File: src/rtl/io_bel_multi_reg_if.sv
// Fabric and pad signal bundle for the N-channel bidirectional IO BEL.
// The master side drives fabric data, pad input and config. The slave side is the BEL.
interface io_bel_multi_reg_if #(
  parameter int NCH   = 2,
  parameter int CFG_W = 5
);
  logic [NCH-1:0]       I;
  logic [NCH-1:0]       T;
  logic [NCH-1:0]       O;
  logic [NCH-1:0]       Q;
  logic [NCH-1:0]       Edge;
  logic [NCH-1:0]       O_top;
  logic [NCH-1:0]       I_top;
  logic [NCH-1:0]       T_top;
  logic [NCH*CFG_W-1:0] ConfigBits;

  modport master (
    output I, T, O_top, ConfigBits,
    input  O, Q, Edge, I_top, T_top
  );

  modport slave (
    input  I, T, O_top, ConfigBits,
    output O, Q, Edge, I_top, T_top
  );
endinterface

File: src/rtl/io_bel_multi_reg.sv
// N-channel bidirectional IO BEL with configurable input capture (direct/registered/sync/filtered),
// optional registered output and tristate paths, invert options and a per-channel edge pulse.
module io_bel_multi_reg #(
  parameter int NCH      = 2,
  parameter int FILT_LEN = 4,
  parameter int CFG_W    = 5
) (
  input logic                UserCLK,
  input logic                reset,
  io_bel_multi_reg_if.slave  io
);

  localparam int                CNT_W   = $clog2(FILT_LEN + 1);
  localparam logic [CNT_W-1:0]  CNT_MAX = CNT_W'(FILT_LEN - 1);

  generate
    for (genvar gi = 0; gi < NCH; gi++) begin : g_ch
      logic [CFG_W-1:0] cfg;
      logic [1:0]       in_mode;
      logic             out_reg;
      logic             t_inv;
      logic             in_inv;

      logic x;
      logic tt;
      logic o_c;

      logic r1_q, r1_d;
      logic s1_q, s1_d;
      logic s2_q, s2_d;
      logic f_q, f_d;
      logic q_q, q_d;
      logic qp_q, qp_d;
      logic itop_q, itop_d;
      logic ttop_q, ttop_d;
      logic [CNT_W-1:0] c_q, c_d;

      assign cfg     = io.ConfigBits[gi*CFG_W +: CFG_W];
      assign in_mode = cfg[1:0];
      assign out_reg = cfg[2];
      assign t_inv   = cfg[3];
      assign in_inv  = cfg[4];

      assign x  = io.O_top[gi] ^ in_inv;
      assign tt = io.T[gi] ^ t_inv;

      // Every input-path stage runs regardless of in_mode, so switching modes only re-steers the mux.
      always_comb begin
        r1_d   = x;
        s1_d   = x;
        s2_d   = s1_q;
        f_d    = f_q;
        c_d    = c_q;
        if (s2_q == f_q) begin
          c_d = '0;
        end else if (c_q == CNT_MAX) begin
          f_d = s2_q;
          c_d = '0;
        end else begin
          c_d = c_q + 1'b1;
        end

        case (in_mode)
          2'b00:   o_c = x;
          2'b01:   o_c = r1_q;
          2'b10:   o_c = s2_q;
          default: o_c = f_q;
        endcase

        q_d    = o_c;
        qp_d   = q_q;
        itop_d = io.I[gi];
        ttop_d = tt;
      end

      always_ff @(posedge UserCLK) begin
        if (reset) begin
          r1_q   <= 1'b0;
          s1_q   <= 1'b0;
          s2_q   <= 1'b0;
          f_q    <= 1'b0;
          c_q    <= '0;
          q_q    <= 1'b0;
          qp_q   <= 1'b0;
          itop_q <= 1'b0;
          ttop_q <= 1'b1;
        end else begin
          r1_q   <= r1_d;
          s1_q   <= s1_d;
          s2_q   <= s2_d;
          f_q    <= f_d;
          c_q    <= c_d;
          q_q    <= q_d;
          qp_q   <= qp_d;
          itop_q <= itop_d;
          ttop_q <= ttop_d;
        end
      end

      assign io.O[gi]     = o_c;
      assign io.Q[gi]     = q_q;
      assign io.Edge[gi]  = q_q ^ qp_q;
      assign io.I_top[gi] = out_reg ? itop_q : io.I[gi];
      assign io.T_top[gi] = out_reg ? ttop_q : tt;
    end
  endgenerate

endmodule
File: src/flat_wrapper.sv
// flat-port wrapper written by rule: the top's interface ports become plain ports
module io_bel_multi_reg_flat 
#(
  parameter int NCH      = 2,
  parameter int FILT_LEN = 4,
  parameter int CFG_W    = 5
)
  (UserCLK, reset, io_I, io_T, io_O_top, io_ConfigBits, io_O, io_Q, io_Edge, io_I_top, io_T_top);
  io_bel_multi_reg_if #(.NCH(NCH), .CFG_W(CFG_W)) io_i ();
  input logic UserCLK;
  input logic reset;
  input wire logic [$bits(io_i.I)-1:0] io_I;
  input wire logic [$bits(io_i.T)-1:0] io_T;
  input wire logic [$bits(io_i.O_top)-1:0] io_O_top;
  input wire logic [$bits(io_i.ConfigBits)-1:0] io_ConfigBits;
  output wire logic [$bits(io_i.O)-1:0] io_O;
  output wire logic [$bits(io_i.Q)-1:0] io_Q;
  output wire logic [$bits(io_i.Edge)-1:0] io_Edge;
  output wire logic [$bits(io_i.I_top)-1:0] io_I_top;
  output wire logic [$bits(io_i.T_top)-1:0] io_T_top;
  assign io_i.I = io_I;
  assign io_i.T = io_T;
  assign io_i.O_top = io_O_top;
  assign io_i.ConfigBits = io_ConfigBits;
  assign io_O = io_i.O;
  assign io_Q = io_i.Q;
  assign io_Edge = io_i.Edge;
  assign io_I_top = io_i.I_top;
  assign io_T_top = io_i.T_top;
  io_bel_multi_reg #(.NCH(NCH), .FILT_LEN(FILT_LEN), .CFG_W(CFG_W)) u_core (.UserCLK(UserCLK), .reset(reset), .io(io_i));
endmodule
File: config.mk
export PLATFORM = ihp-sg13g2
export DESIGN_NAME = io_bel_multi_reg_flat
export DESIGN_NICKNAME = d
export VERILOG_FILES = /design/src/rtl/io_bel_multi_reg_if.sv /design/src/rtl/io_bel_multi_reg.sv /design/src/flat_wrapper.sv
export SDC_FILE = /design/constraint.sdc
export NUM_CORES = 1
export LEC_CHECK = 0
export BUFFER_PORTS_ARGS = -buffer_cell sg13g2_buf_4
export CORE_MARGIN = 18
export CORE_UTILIZATION = 30
export DETAILED_ROUTE_END_ITERATION = 12
export GPL_ROUTABILITY_DRIVEN = 0
export GPL_TIMING_DRIVEN = 0
export PLACE_DENSITY = 0.54
export SLEW_MARGIN = 5
export SYNTH_ARGS = -nofsm -noshare
export SYNTH_HDL_FRONTEND = slang
export SYNTH_SLANG_ARGS = --single-unit
File: constraint.sdc
create_clock -name UserCLK -period 0.8 [get_ports UserCLK]
set_input_delay 0.04 -clock UserCLK [delete_from_list [all_inputs] [get_ports UserCLK]]
set_output_delay 0.04 -clock UserCLK [all_outputs]
set_load 0.03 [all_outputs]
# Word level (Yosys, flattened, before mapping)
# Cells that the tools add are included.
# totals
regBits	20
in_bits	18
output_inout_bits	10
elab_cells	46
# op_classes
add_sub_neg	2
eq_ne	8
muxes	6
bitwise	8
n_reduce_logical	6
# ops
op	count
3-bit by 1-bit adder with 3-bit output (second input constant)	2
3-bit by 2-bit equality test with 1-bit output (second input constant)	2
1-bit one-hot mux with 3 select lines	2
3-bit OR reduction	2
1-bit XOR	6
2-bit by 1-bit equality test with 1-bit output (second input constant)	2
2-bit equality test (second input constant)	2
2-bit zero test	2
1-bit two-way mux	4
2-bit AND reduction	2
1-bit equality test	2
1-bit NOT	2

# Logic depth before layout (Yosys ltp)
# Gate-level depths: netlist (run 1).
# logic_depth
depth_word	3
mapped_depth	3
ltp_nobuf	3

# Least setup slack after synthesis (run 1)
# Ideal clock, no wire load.
# synth_timing
path_type	reg2reg
start	register u_core.g_ch[0].f_q
end	register u_core.g_ch[0].q_q
setup_time_ns	0.122
arrival_ns	0.436
required_time_ns	0.678
setup_slack_ns	0.242
path_stages_with_launch	3
n_path_buf	0
synth_period_minus_slack_ns	0.558
cell_sequence	dfrbpq_1 -> mux4_1 -> nor2b_1
# synth_via
elab_chain_cells	1
# synth_rtl
element	line_no	source
start: declaration	io_bel_multi_reg.sv:31	logic f_q, f_d;
start signal: assignment	io_bel_multi_reg.sv:81	f_q <= 1'b0;
start signal: assignment	io_bel_multi_reg.sv:91	f_q <= f_d;
1-bit one-hot mux with 3 select lines	io_bel_multi_reg.sv:63	case (in_mode)
net u_core.g_ch[0].o_c	io_bel_multi_reg.sv:26	logic o_c;
end signal: assignment	io_bel_multi_reg.sv:93	q_q <= q_d;
end: declaration	io_bel_multi_reg.sv:32	logic q_q, q_d;
# The timed path passes the listed nets, and every way through them passes these cells.
# A chain may end at the register's enable or synchronous reset.

# Worst setup path in the final report (run 1)
# layout_timing
start	register u_core.g_ch[1].s2_q
end	output io_O[1]
# layout_via
elab_chain_cells	1
# layout_rtl
element	line_no	source
start: declaration	io_bel_multi_reg.sv:30	logic s2_q, s2_d;
start signal: assignment	io_bel_multi_reg.sv:80	s2_q <= 1'b0;
start signal: assignment	io_bel_multi_reg.sv:90	s2_q <= s2_d;
1-bit one-hot mux with 3 select lines	io_bel_multi_reg.sv:63	
end: declaration	flat_wrapper.sv:16	output wire logic [$bits(io_i.O)-1:0] io_O;
# No other way between the ends.

==> results.sh, run 1 <==
export IMPL_finalCritPeriodShare_pct=92.2
export IMPL_yosys_cell_types_count=15
export IMPL_core_rowCount=18
export IMPL_crit_family="multiplexers"
export IMPL_htree_levels=2
export IMPL_rsz0062_at_grt="false"
export IMPL_maxCapViolCount=0
export IMPL_fin_crit_ps=737
export IMPL_holdPathStages=2
export IMPL_dr_pass1_iters=2
export IMPL_dp_cells=120
export IMPL_hold_viol_final=0
export IMPL_relSlewSlack_pct=93.3
export IMPL_holdPathEnd="u_core.g_ch[1].qp_q$_SDFF_PP0_"
export IMPL_crit_buf_inv=1
export IMPL_synthCells=73
export IMPL_num_tap_cells=0
export IMPL_start_util_pct=32.4
export IMPL_first_global_vias=656
export IMPL_min_from="reset"
export IMPL_antenna_cells=0
export IMPL_grt_use_total_pct=3.20
export IMPL_start_kind="register"
export IMPL_critPathMaxStageDelay_ps=220
export IMPL_ios=28
export IMPL_routedWlPerCell_um=19.5
export IMPL_cts_buffers=5
export IMPL_drive_gt1_share_pct=27.1
export IMPL_nFillCells=291
export IMPL_cts_buffer_depth=2
export IMPL_cts_tree="built"
export IMPL_syn_area_per_cell_um2=21.7
export IMPL_die_h_um=109
export IMPL_overflow=0
export IMPL_cts_sinks=20
export IMPL_synth_seq_cells=20
export IMPL_netlist_area_mm2=0.00159
export IMPL_yosys_warnings=1
export IMPL_rr_startpoint="u_core.g_ch[1].s2_q$_SDFF_PP0_"
export IMPL_final_cells=129
export IMPL_place_hpwl_mm=2.01
export IMPL_cts_root_buf="buf_4"
export IMPL_nNetsFinal=149
export IMPL_status="finished, final reports clean"
export IMPL_setup_viol=0
export IMPL_vdd_drop_max_v=0.00654
export IMPL_powerDensity_mw_per_mm2=927
export IMPL_fin_area_mm2=0.00225
export IMPL_crit_arrival_ps=700
export IMPL_routed_top_layer="Metal3"
export IMPL_r2r_slack_ps=120
export IMPL_die_w_um=109
export IMPL_worstPathCellList="mux4_1 -> buf_8"
export IMPL_insertion_delay_ps=180
export IMPL_slowest_stage="mux4_1"
export IMPL_setup_worst_path_end_class="output port"
export IMPL_route_detailed_drc=0
export IMPL_crit_path_max_fanout=3
export IMPL_timing_setup_tns_ps=0
export IMPL_route_metal3_wl_mm=1.29
export IMPL_hp_class="in -> reg"
export IMPL_antenna_left=0
export IMPL_final_core_util_pct=46.0
export IMPL_portBuffers=26
export IMPL_rr_endpoint="u_core.g_ch[1].q_q$_SDFF_PP0_"
export IMPL_clkTransAtPathRegs_ps=40
export IMPL_antenna_found_initial=0
export IMPL_wl_metal2_mm=1.22
export IMPL_drt_total_wl_mm=2.51
export IMPL_criticalPathCategory="reg -> out"
export IMPL_slew_violations=0
export IMPL_fmax_mhz=1360
export IMPL_drt_initial_drc_count=21
export IMPL_core_mm2=0.00490
export IMPL_via_per_inst=4.68
export IMPL_postPlaceCellArea_mm2=0.00212
export IMPL_syn2layout_area_growth_pct=42.0
export IMPL_grt_max_degree=9
export IMPL_grt_first_pass_wirelength_mm=3.90
export IMPL_reg2regPathDepth=3
export IMPL_ys_seq_area_share_pct=61.8
export IMPL_vias=604
export IMPL_fin_skew_ps=2.35
export IMPL_leakage_nw=179
export IMPL_die_area_mm2=0.0118
export IMPL_critPathRequiredTime_ps=760
export IMPL_wl_metal4_um=0
export IMPL_drv_fanout=0
export IMPL_tightest_slew_ps=168
## worst max path at each step
stage / startpoint / end / cells after the start
after floorplan: u_core.g_ch[0].f_q$_SDFFE_PP0P_ / u_core.g_ch[0].q_q$_SDFF_PP0_ / 2
after global placement: io_ConfigBits[9] / u_core.g_ch[1].q_q$_SDFF_PP0_ / 4
final: u_core.g_ch[1].s2_q$_SDFF_PP0_ / io_O[1] / 2
after global routing: u_core.g_ch[1].s2_q$_SDFF_PP0_ / io_O[1] / 2
after CTS: u_core.g_ch[1].f_q$_SDFFE_PP0P_ / io_O[1] / 3
after detailed placement: io_O_top[1] / io_O[1] / 5
## layer usage
metal	vias up	track usage, %
Metal2	250	6.89
Metal1	354	-
Metal4	0	0
Metal5	-	0
Metal3	0	5.99
## flip-flops by register name, summed over array words and instances (netlist names)
name / count
u_core.g_ch.r1_q: 2
u_core.g_ch.c_q: 6
u_core.g_ch.itop_q: 2
u_core.g_ch.ttop_q: 2
u_core.g_ch.s2_q: 2
u_core.g_ch.qp_q: 2
u_core.g_ch.f_q: 2
u_core.g_ch.q_q: 2
## placed cells by master, fill, tap and decap left out
cell | netlist | routed
tiehi | 1 | 20
buf_1 | 6 | 11
xor2_1 | 6 | 6
dlygate4sd3_1 | 0 | 1
o21ai_1 | 2 | 2
dfrbpq_1 | 20 | 16
mux4_1 | 2 | 2
buf_4 | 0 | 29
nand2_1 | 4 | 4
nor2b_1 | 10 | 10
buf_8 | 0 | 2
inv_1 | 2 | 2
or2_1 | 2 | 2
xnor2_1 | 4 | 4
nor3_1 | 6 | 6
mux2_1 | 4 | 4
nand4_1 | 2 | 2
a21oi_1 | 2 | 2
dfrbpq_2 | 0 | 4
## stage by stage
stage	hold WS (ps)	power (mW)	setup WS [ps]
2_1_floorplan	130	1.54	242
3_3_place_gp	197	1.65	142
3_5_place_dp	198	1.66	135
4_1_cts	0.960	2.10	-1.02
5_1_grt	1.01	2.17	6.49
6_report	7.82	2.09	62.6
## kinds of logic after synthesis
group	synth area share, %
buffers and inverters	3.43
and+or+nand+nor	13.5
muxes	9.38
DFF	61.8
other	0.458
AOI/OAI and AO/OA	2.29
xor gates and xnor gates	9.15
## power by group
part	internal, mW	switching, mW
Clock	0.229	0.203
Combinational	0.147	0.106
Sequential	1.39	0.0123
## final cells by class
type	count	area (um2)	share of cell area, %
plain buffers	4	29.0	1.29
multi-input cells	44	544	24.2
flip-flops and latches	20	987	43.8
tie cells	20	145	6.45
repair buffers	34	463	20.5
inverters	2	10.9	0.483
clock buffers	5	72.6	3.22
## Yosys cell counts
library cell,number,area [um2]
xnor2_1,4,58.1
o21ai_1,2,18.1
nand4_1,2,21.8
inv_1,2,10.9
a21oi_1,2,18.1
nor2b_1,10,90.7
or2_1,2,18.1
mux2_1,4,72.6
mux4_1,2,76.2
nor3_1,6,54.4
tiehi,1,7.26
dfrbpq_1,20,980
buf_1,6,43.5
nand2_1,4,29.0
xor2_1,6,87.1
## repair_timing
action,CTS,global route
pin swaps,0,0
setup buffers,0,5
hold buffers,0,1
endpoints found under the setup margin,2,2
resized for setup,4,2
endpoints found under the hold margin,0,1
## worst register-to-register path, stage delays in order, from the launching register on
cell and delay (ps):
dfrbpq_2 200, mux4_1 200, buf_1 80, nor2b_1 80
Note: power is estimated with default switching activity, not from simulation.
==> run 2: changes to the inputs <==
--- a/config.mk
+++ b/config.mk
@@ -7,11 +7,12 @@
 export LEC_CHECK = 0
 export BUFFER_PORTS_ARGS = -buffer_cell sg13g2_buf_4
 export CORE_MARGIN = 18
-export CORE_UTILIZATION = 30
+export CORE_UTILIZATION = 40
 export DETAILED_ROUTE_END_ITERATION = 12
 export GPL_ROUTABILITY_DRIVEN = 0
 export GPL_TIMING_DRIVEN = 0
-export PLACE_DENSITY = 0.54
+export PLACE_DENSITY = 0.68
+export RECOVER_POWER = 50
 export SLEW_MARGIN = 5
 export SYNTH_ARGS = -nofsm -noshare
 export SYNTH_HDL_FRONTEND = slang
==> results.sh, run 2 (synthesis gave the netlist of run 1 again) <==
export IMPL_syn2layout_area_growth_pct=39.8
export IMPL_finalCritPeriodShare_pct=91.4
export IMPL_crit_arrival_ps=690
export IMPL_final_core_util_pct=58.8
export IMPL_clkTransAtPathRegs_ps=60
export IMPL_htree_levels=2
export IMPL_die_w_um=99.0
export IMPL_start_util_pct=42.0
export IMPL_rr_endpoint="u_core.g_ch[0].q_q$_SDFF_PP0_"
export IMPL_drive_gt1_share_pct=22.9
export IMPL_via_per_inst=4.60
export IMPL_die_h_um=99.0
export IMPL_crit_end="io_O[0]"
export IMPL_holdWs_ps=25.1
export IMPL_start_kind="register"
export IMPL_nNetsFinal=151
export IMPL_tightest_slew_ps=187
export IMPL_reg2regPathDepth=3
export IMPL_grt_first_pass_wirelength_mm=4.21
export IMPL_insertion_delay_ps=180
export IMPL_maxCapViolCount=0
export IMPL_cts_tree="built"
export IMPL_portBuffers=26
export IMPL_relSlewSlack_pct=92.6
export IMPL_grt_use_total_pct=4.24
export IMPL_holdPathStages=2
export IMPL_top_register="u_core.g_ch.c_q"
export IMPL_cts_buffers=5
export IMPL_die_area_mm2=0.00979
export IMPL_overflow=0
export IMPL_cts_sinks=20
export IMPL_rsz0062_at_grt="false"
export IMPL_hp_class="in -> reg"
export IMPL_ios=28
export IMPL_place_hpwl_mm=2.26
export IMPL_fin_skew_ps=2.24
export IMPL_hold_viol_final=0
export IMPL_first_global_vias=624
export IMPL_core_mm2=0.00377
export IMPL_finalPower_mw=1.96
export IMPL_antenna_left=0
export IMPL_dr_pass1_iters=4
export IMPL_drv_fanout=0
export IMPL_criticalPathCategory="reg -> out"
export IMPL_powerDensity_mw_per_mm2=885
export IMPL_largest_register_ffs=6
export IMPL_final_cell_mix="20 x buf_4, 20 x tiehi, 16 x dfrbpq_1"
export IMPL_drt_total_wl_mm=2.72
export IMPL_fmax_mhz=1370
export IMPL_timing_setup_tns_ps=0
export IMPL_antenna_cells=0
export IMPL_vdd_drop_max_v=0.00494
export IMPL_fin_crit_ps=731
export IMPL_setup_viol=0
export IMPL_leakage_nw=110
export IMPL_startpoint="u_core.g_ch[0].f_q$_SDFFE_PP0P_"
export IMPL_crit_path_max_fanout=2
export IMPL_antenna_found_initial=0
export IMPL_r2r_slack_ps=120
export IMPL_cts_buffer_depth=2
export IMPL_vias=602
export IMPL_rr_startpoint="u_core.g_ch[0].s2_q$_SDFF_PP0_"
export IMPL_num_tap_cells=0
export IMPL_grt_max_degree=9
export IMPL_drt_initial_drc_count=43
export IMPL_routedWlPerCell_um=20.8
export IMPL_cts_root_buf="buf_2"
export IMPL_status="finished, final reports clean"
export IMPL_route_detailed_drc=0
export IMPL_setup_worst_path_end_class="output port"
export IMPL_slew_violations=0
export IMPL_critPathRequiredTime_ps=760
export IMPL_core_rowCount=16
run 2: through the flow:
step	std cells	setup WS, ps	cell area (um2)
finish	131	69.0	2220
global route	131	9.93	2220
CTS	127	0.961	2180
detailed placement	120	153	2120
global placement	118	151	2100
floorplan	92	242	1720
run 2: final cells by class:
class,count,area (um2)
Tie cell,20,145
Timing Repair Buffer,36,455
Inverter,2,10.9
Sequential cell,20,987
Fill cell,206,1560
Buffer,4,29.0
Clock buffer,5,45.4
Multi-Input combinational cell,44,544
run 2: how the worst min path moves through the flow:
stage             from                                to  slack, ps
6_report         reset  u_core.g_ch[0].c_q[1]$_SDFF_PP0_         30
5_1_grt          reset  u_core.g_ch[0].c_q[1]$_SDFF_PP0_         20
4_1_cts        io_I[0]  u_core.g_ch[0].itop_q$_SDFF_PP0_          7
3_5_place_dp   io_I[0]  u_core.g_ch[0].itop_q$_SDFF_PP0_        200
3_3_place_gp   io_I[1]  u_core.g_ch[1].itop_q$_SDFF_PP0_        200
2_1_floorplan  io_I[0]  u_core.g_ch[0].itop_q$_SDFF_PP0_        130
run 2: repair_timing:
action,in CTS,in global routing
hold buffers,0,2
resized for setup,4,1
setup endpoints to repair,2,2
setup buffers,2,4
endpoints found under the hold margin,0,2
run 2: routing by layer:
layer	share of wire [%]	vias to the layer above	wire length [um]	GRT usage [%]
Metal1	-	353	-	-
Metal2	58	242	1580	11.6
Metal3	41	7	1110	6.06
Metal4	0.95	0	26	0
Metal5	0	-	0	0
run 2: worst max-delay path: stages (launching register included):
cell	delay, ps
dfrbpq_2	200
mux4_1	220
buf_8	100
run 2: power by group:
part	internal, mW	switching (mW)
clock	0.124	0.199
combinational	0.137	0.109
sequential	1.38	0.0114
==> run 3: changes to the inputs <==
--- a/config.mk
+++ b/config.mk
@@ -11,7 +11,7 @@
 export DETAILED_ROUTE_END_ITERATION = 12
 export GPL_ROUTABILITY_DRIVEN = 0
 export GPL_TIMING_DRIVEN = 0
-export PLACE_DENSITY = 0.68
+export PLACE_DENSITY_LB_ADDON = 0.1
 export RECOVER_POWER = 50
 export SLEW_MARGIN = 5
 export SYNTH_ARGS = -nofsm -noshare
==> results.sh, run 3 (synthesis gave the netlist of run 1 again) <==
export IMPL_final_cells=129
export IMPL_cts_buffers=5
export IMPL_fmax_mhz=1320
export IMPL_internal_power_mw=1.65
export IMPL_seqPwrFrac_pct=70.4
export IMPL_start_util_pct=42.0
export IMPL_critPathRequiredTime_ps=760
export IMPL_clkPwrFrac_pct=16.8
export IMPL_drt_total_wl_mm=2.68
export IMPL_grt_max_degree=9
export IMPL_num_tap_cells=0
export IMPL_clkTransAtPathRegs_ps=60
export IMPL_nNetsFinal=149
export IMPL_antenna_cells=0
export IMPL_r2r_slack_ps=140
export IMPL_drive_gt1_share_pct=26.4
export IMPL_finalPower_mw=1.98
export IMPL_switchingPower_mw=0.329
export IMPL_timing_setup_tns_ps=0
export IMPL_cts_root_buf="buf_2"
export IMPL_place_hpwl_mm=2.09
export IMPL_pwr_share_comb_pct=12.8
export IMPL_fin_area_mm2=0.00223
export IMPL_largest_register_ffs=6
export IMPL_vdd_drop_max_v=0.00754
export IMPL_routedWlPerCell_um=20.7
export IMPL_route_detailed_drc=0
export IMPL_dp_cells=120
export IMPL_antenna_left=0
export IMPL_cts_sinks=20
export IMPL_min_from="reset"
export IMPL_core_mm2=0.00377
export IMPL_rr_startpoint="u_core.g_ch[0].f_q$_SDFFE_PP0P_"
export IMPL_rr_endpoint="u_core.g_ch[0].c_q[2]$_SDFF_PP0_"
export IMPL_top_register="u_core.g_ch.c_q"
export IMPL_portBuffers=26
export IMPL_finalCritPeriodShare_pct=94.5
export IMPL_holdPathStages=2
export IMPL_layout_cells_most_common="buf_4"
export IMPL_first_global_vias=682
export IMPL_setup_worst_path_end_class="output port"
export IMPL_final_core_util_pct=59.0
export IMPL_final_cell_mix="23 x buf_4, 20 x tiehi, 16 x dfrbpq_1"
export IMPL_antenna_found_initial=0
export IMPL_hold_viol_final=0
export IMPL_hp_class="in -> reg"
export IMPL_die_h_um=99.0
export IMPL_via_per_inst=4.72
export IMPL_reg2regPathDepth=3
export IMPL_grt_use_total_pct=4.43
export IMPL_core_rowCount=16
export IMPL_syn2layout_area_growth_pct=40.4
export IMPL_fin_skew_ps=5.51
export IMPL_relSlewSlack_pct=93.4
export IMPL_maxCapViolCount=0
export IMPL_status="finished, final reports clean"
export IMPL_overflow=0
export IMPL_holdWs_ps=2.79
export IMPL_insertion_delay_ps=190
export IMPL_holdPathEnd="u_core.g_ch[1].itop_q$_SDFF_PP0_"
export IMPL_cts_tree="built"
export IMPL_die_area_mm2=0.00979
export IMPL_tightest_slew_ps=165
export IMPL_pre_cts_ws_ps=163
export IMPL_fin_crit_ps=756
export IMPL_cts_buffer_depth=2
export IMPL_die_w_um=99.0
export IMPL_htree_levels=2
export IMPL_drv_fanout=0
export IMPL_crit_arrival_ps=720
export IMPL_rsz0062_at_grt="true"
export IMPL_powerDensity_mw_per_mm2=889
export IMPL_leakage_nw=109
export IMPL_crit_path_max_fanout=2
export IMPL_ios=28
export IMPL_switching_share_pct=16.6
export IMPL_layout_setup_ws_ps=43.6
export IMPL_postPlaceCellArea_mm2=0.00212
export IMPL_setup_viol=0
export IMPL_dr_pass1_iters=4
export IMPL_start_kind="register"
export IMPL_vias=609
export IMPL_drt_initial_drc_count=12
export IMPL_grt_first_pass_wirelength_mm=4.33
export IMPL_criticalPathCategory="reg -> out"
export IMPL_slew_violations=0
## run 3: cell types whose count changed in the layout (fill, tap and decap cells not counted)
cell,previous run,this run
buf_4,20,23
buf_8,1,2
dlygate4sd2_1,2,0
buf_1,15,11
## run 3: worst max path at each step
stage                                                to  slack (ps)                             from  depth (start not counted)
after detailed placement  u_core.g_ch[1].q_q$_SDFF_PP0_         160                 io_ConfigBits[9]                          4
after global placement    u_core.g_ch[0].q_q$_SDFF_PP0_         170                 io_ConfigBits[4]                          4
after global routing                            io_O[1]         -10   u_core.g_ch[1].s2_q$_SDFF_PP0_                          2
final                                           io_O[1]          40   u_core.g_ch[1].s2_q$_SDFF_PP0_                          2
after floorplan           u_core.g_ch[0].q_q$_SDFF_PP0_         240  u_core.g_ch[0].f_q$_SDFFE_PP0P_                          2
after CTS                                       io_O[0]          10   u_core.g_ch[0].s2_q$_SDFF_PP0_                          3
## run 3: cell type report
cell class                 count  area, um2
fill                         206       1550
sequential                    20        987
multi-input combinational     44        544
timing repair buffer          34        464
tie                           20        145
clock buffer                   5       45.4
buffer                         4       29.0
inverter                       2       10.9
## run 3: worst max-delay path, cell delays in order, from the launching register on
cell	delay, ps
dfrbpq_2	200
mux4_1	220
buf_8	100
## run 3: power groups by stage
stage	clock, mW	sequential [mW]	combinational (mW)
detailed placement	0	1.42	0.243
global placement	0	1.41	0.237
global route	0.376	1.39	0.272
floorplan	0	1.41	0.129
CTS	0.344	1.39	0.253
finish	0.334	1.39	0.253
## run 3: layer usage
layer	track usage (%)	wire, um
Metal5	0	4
Metal4	0	12
Metal3	7.09	1230
Metal2	11.1	1430
## run 3: what timing repair did
action | CTS | global route
pin swaps | 0 | 0
resized for setup | 5 | 1
hold endpoints to repair | 1 | 1
endpoints found under the setup margin | 2 | 2
setup buffers | 4 | 0
hold buffers | 1 | 1
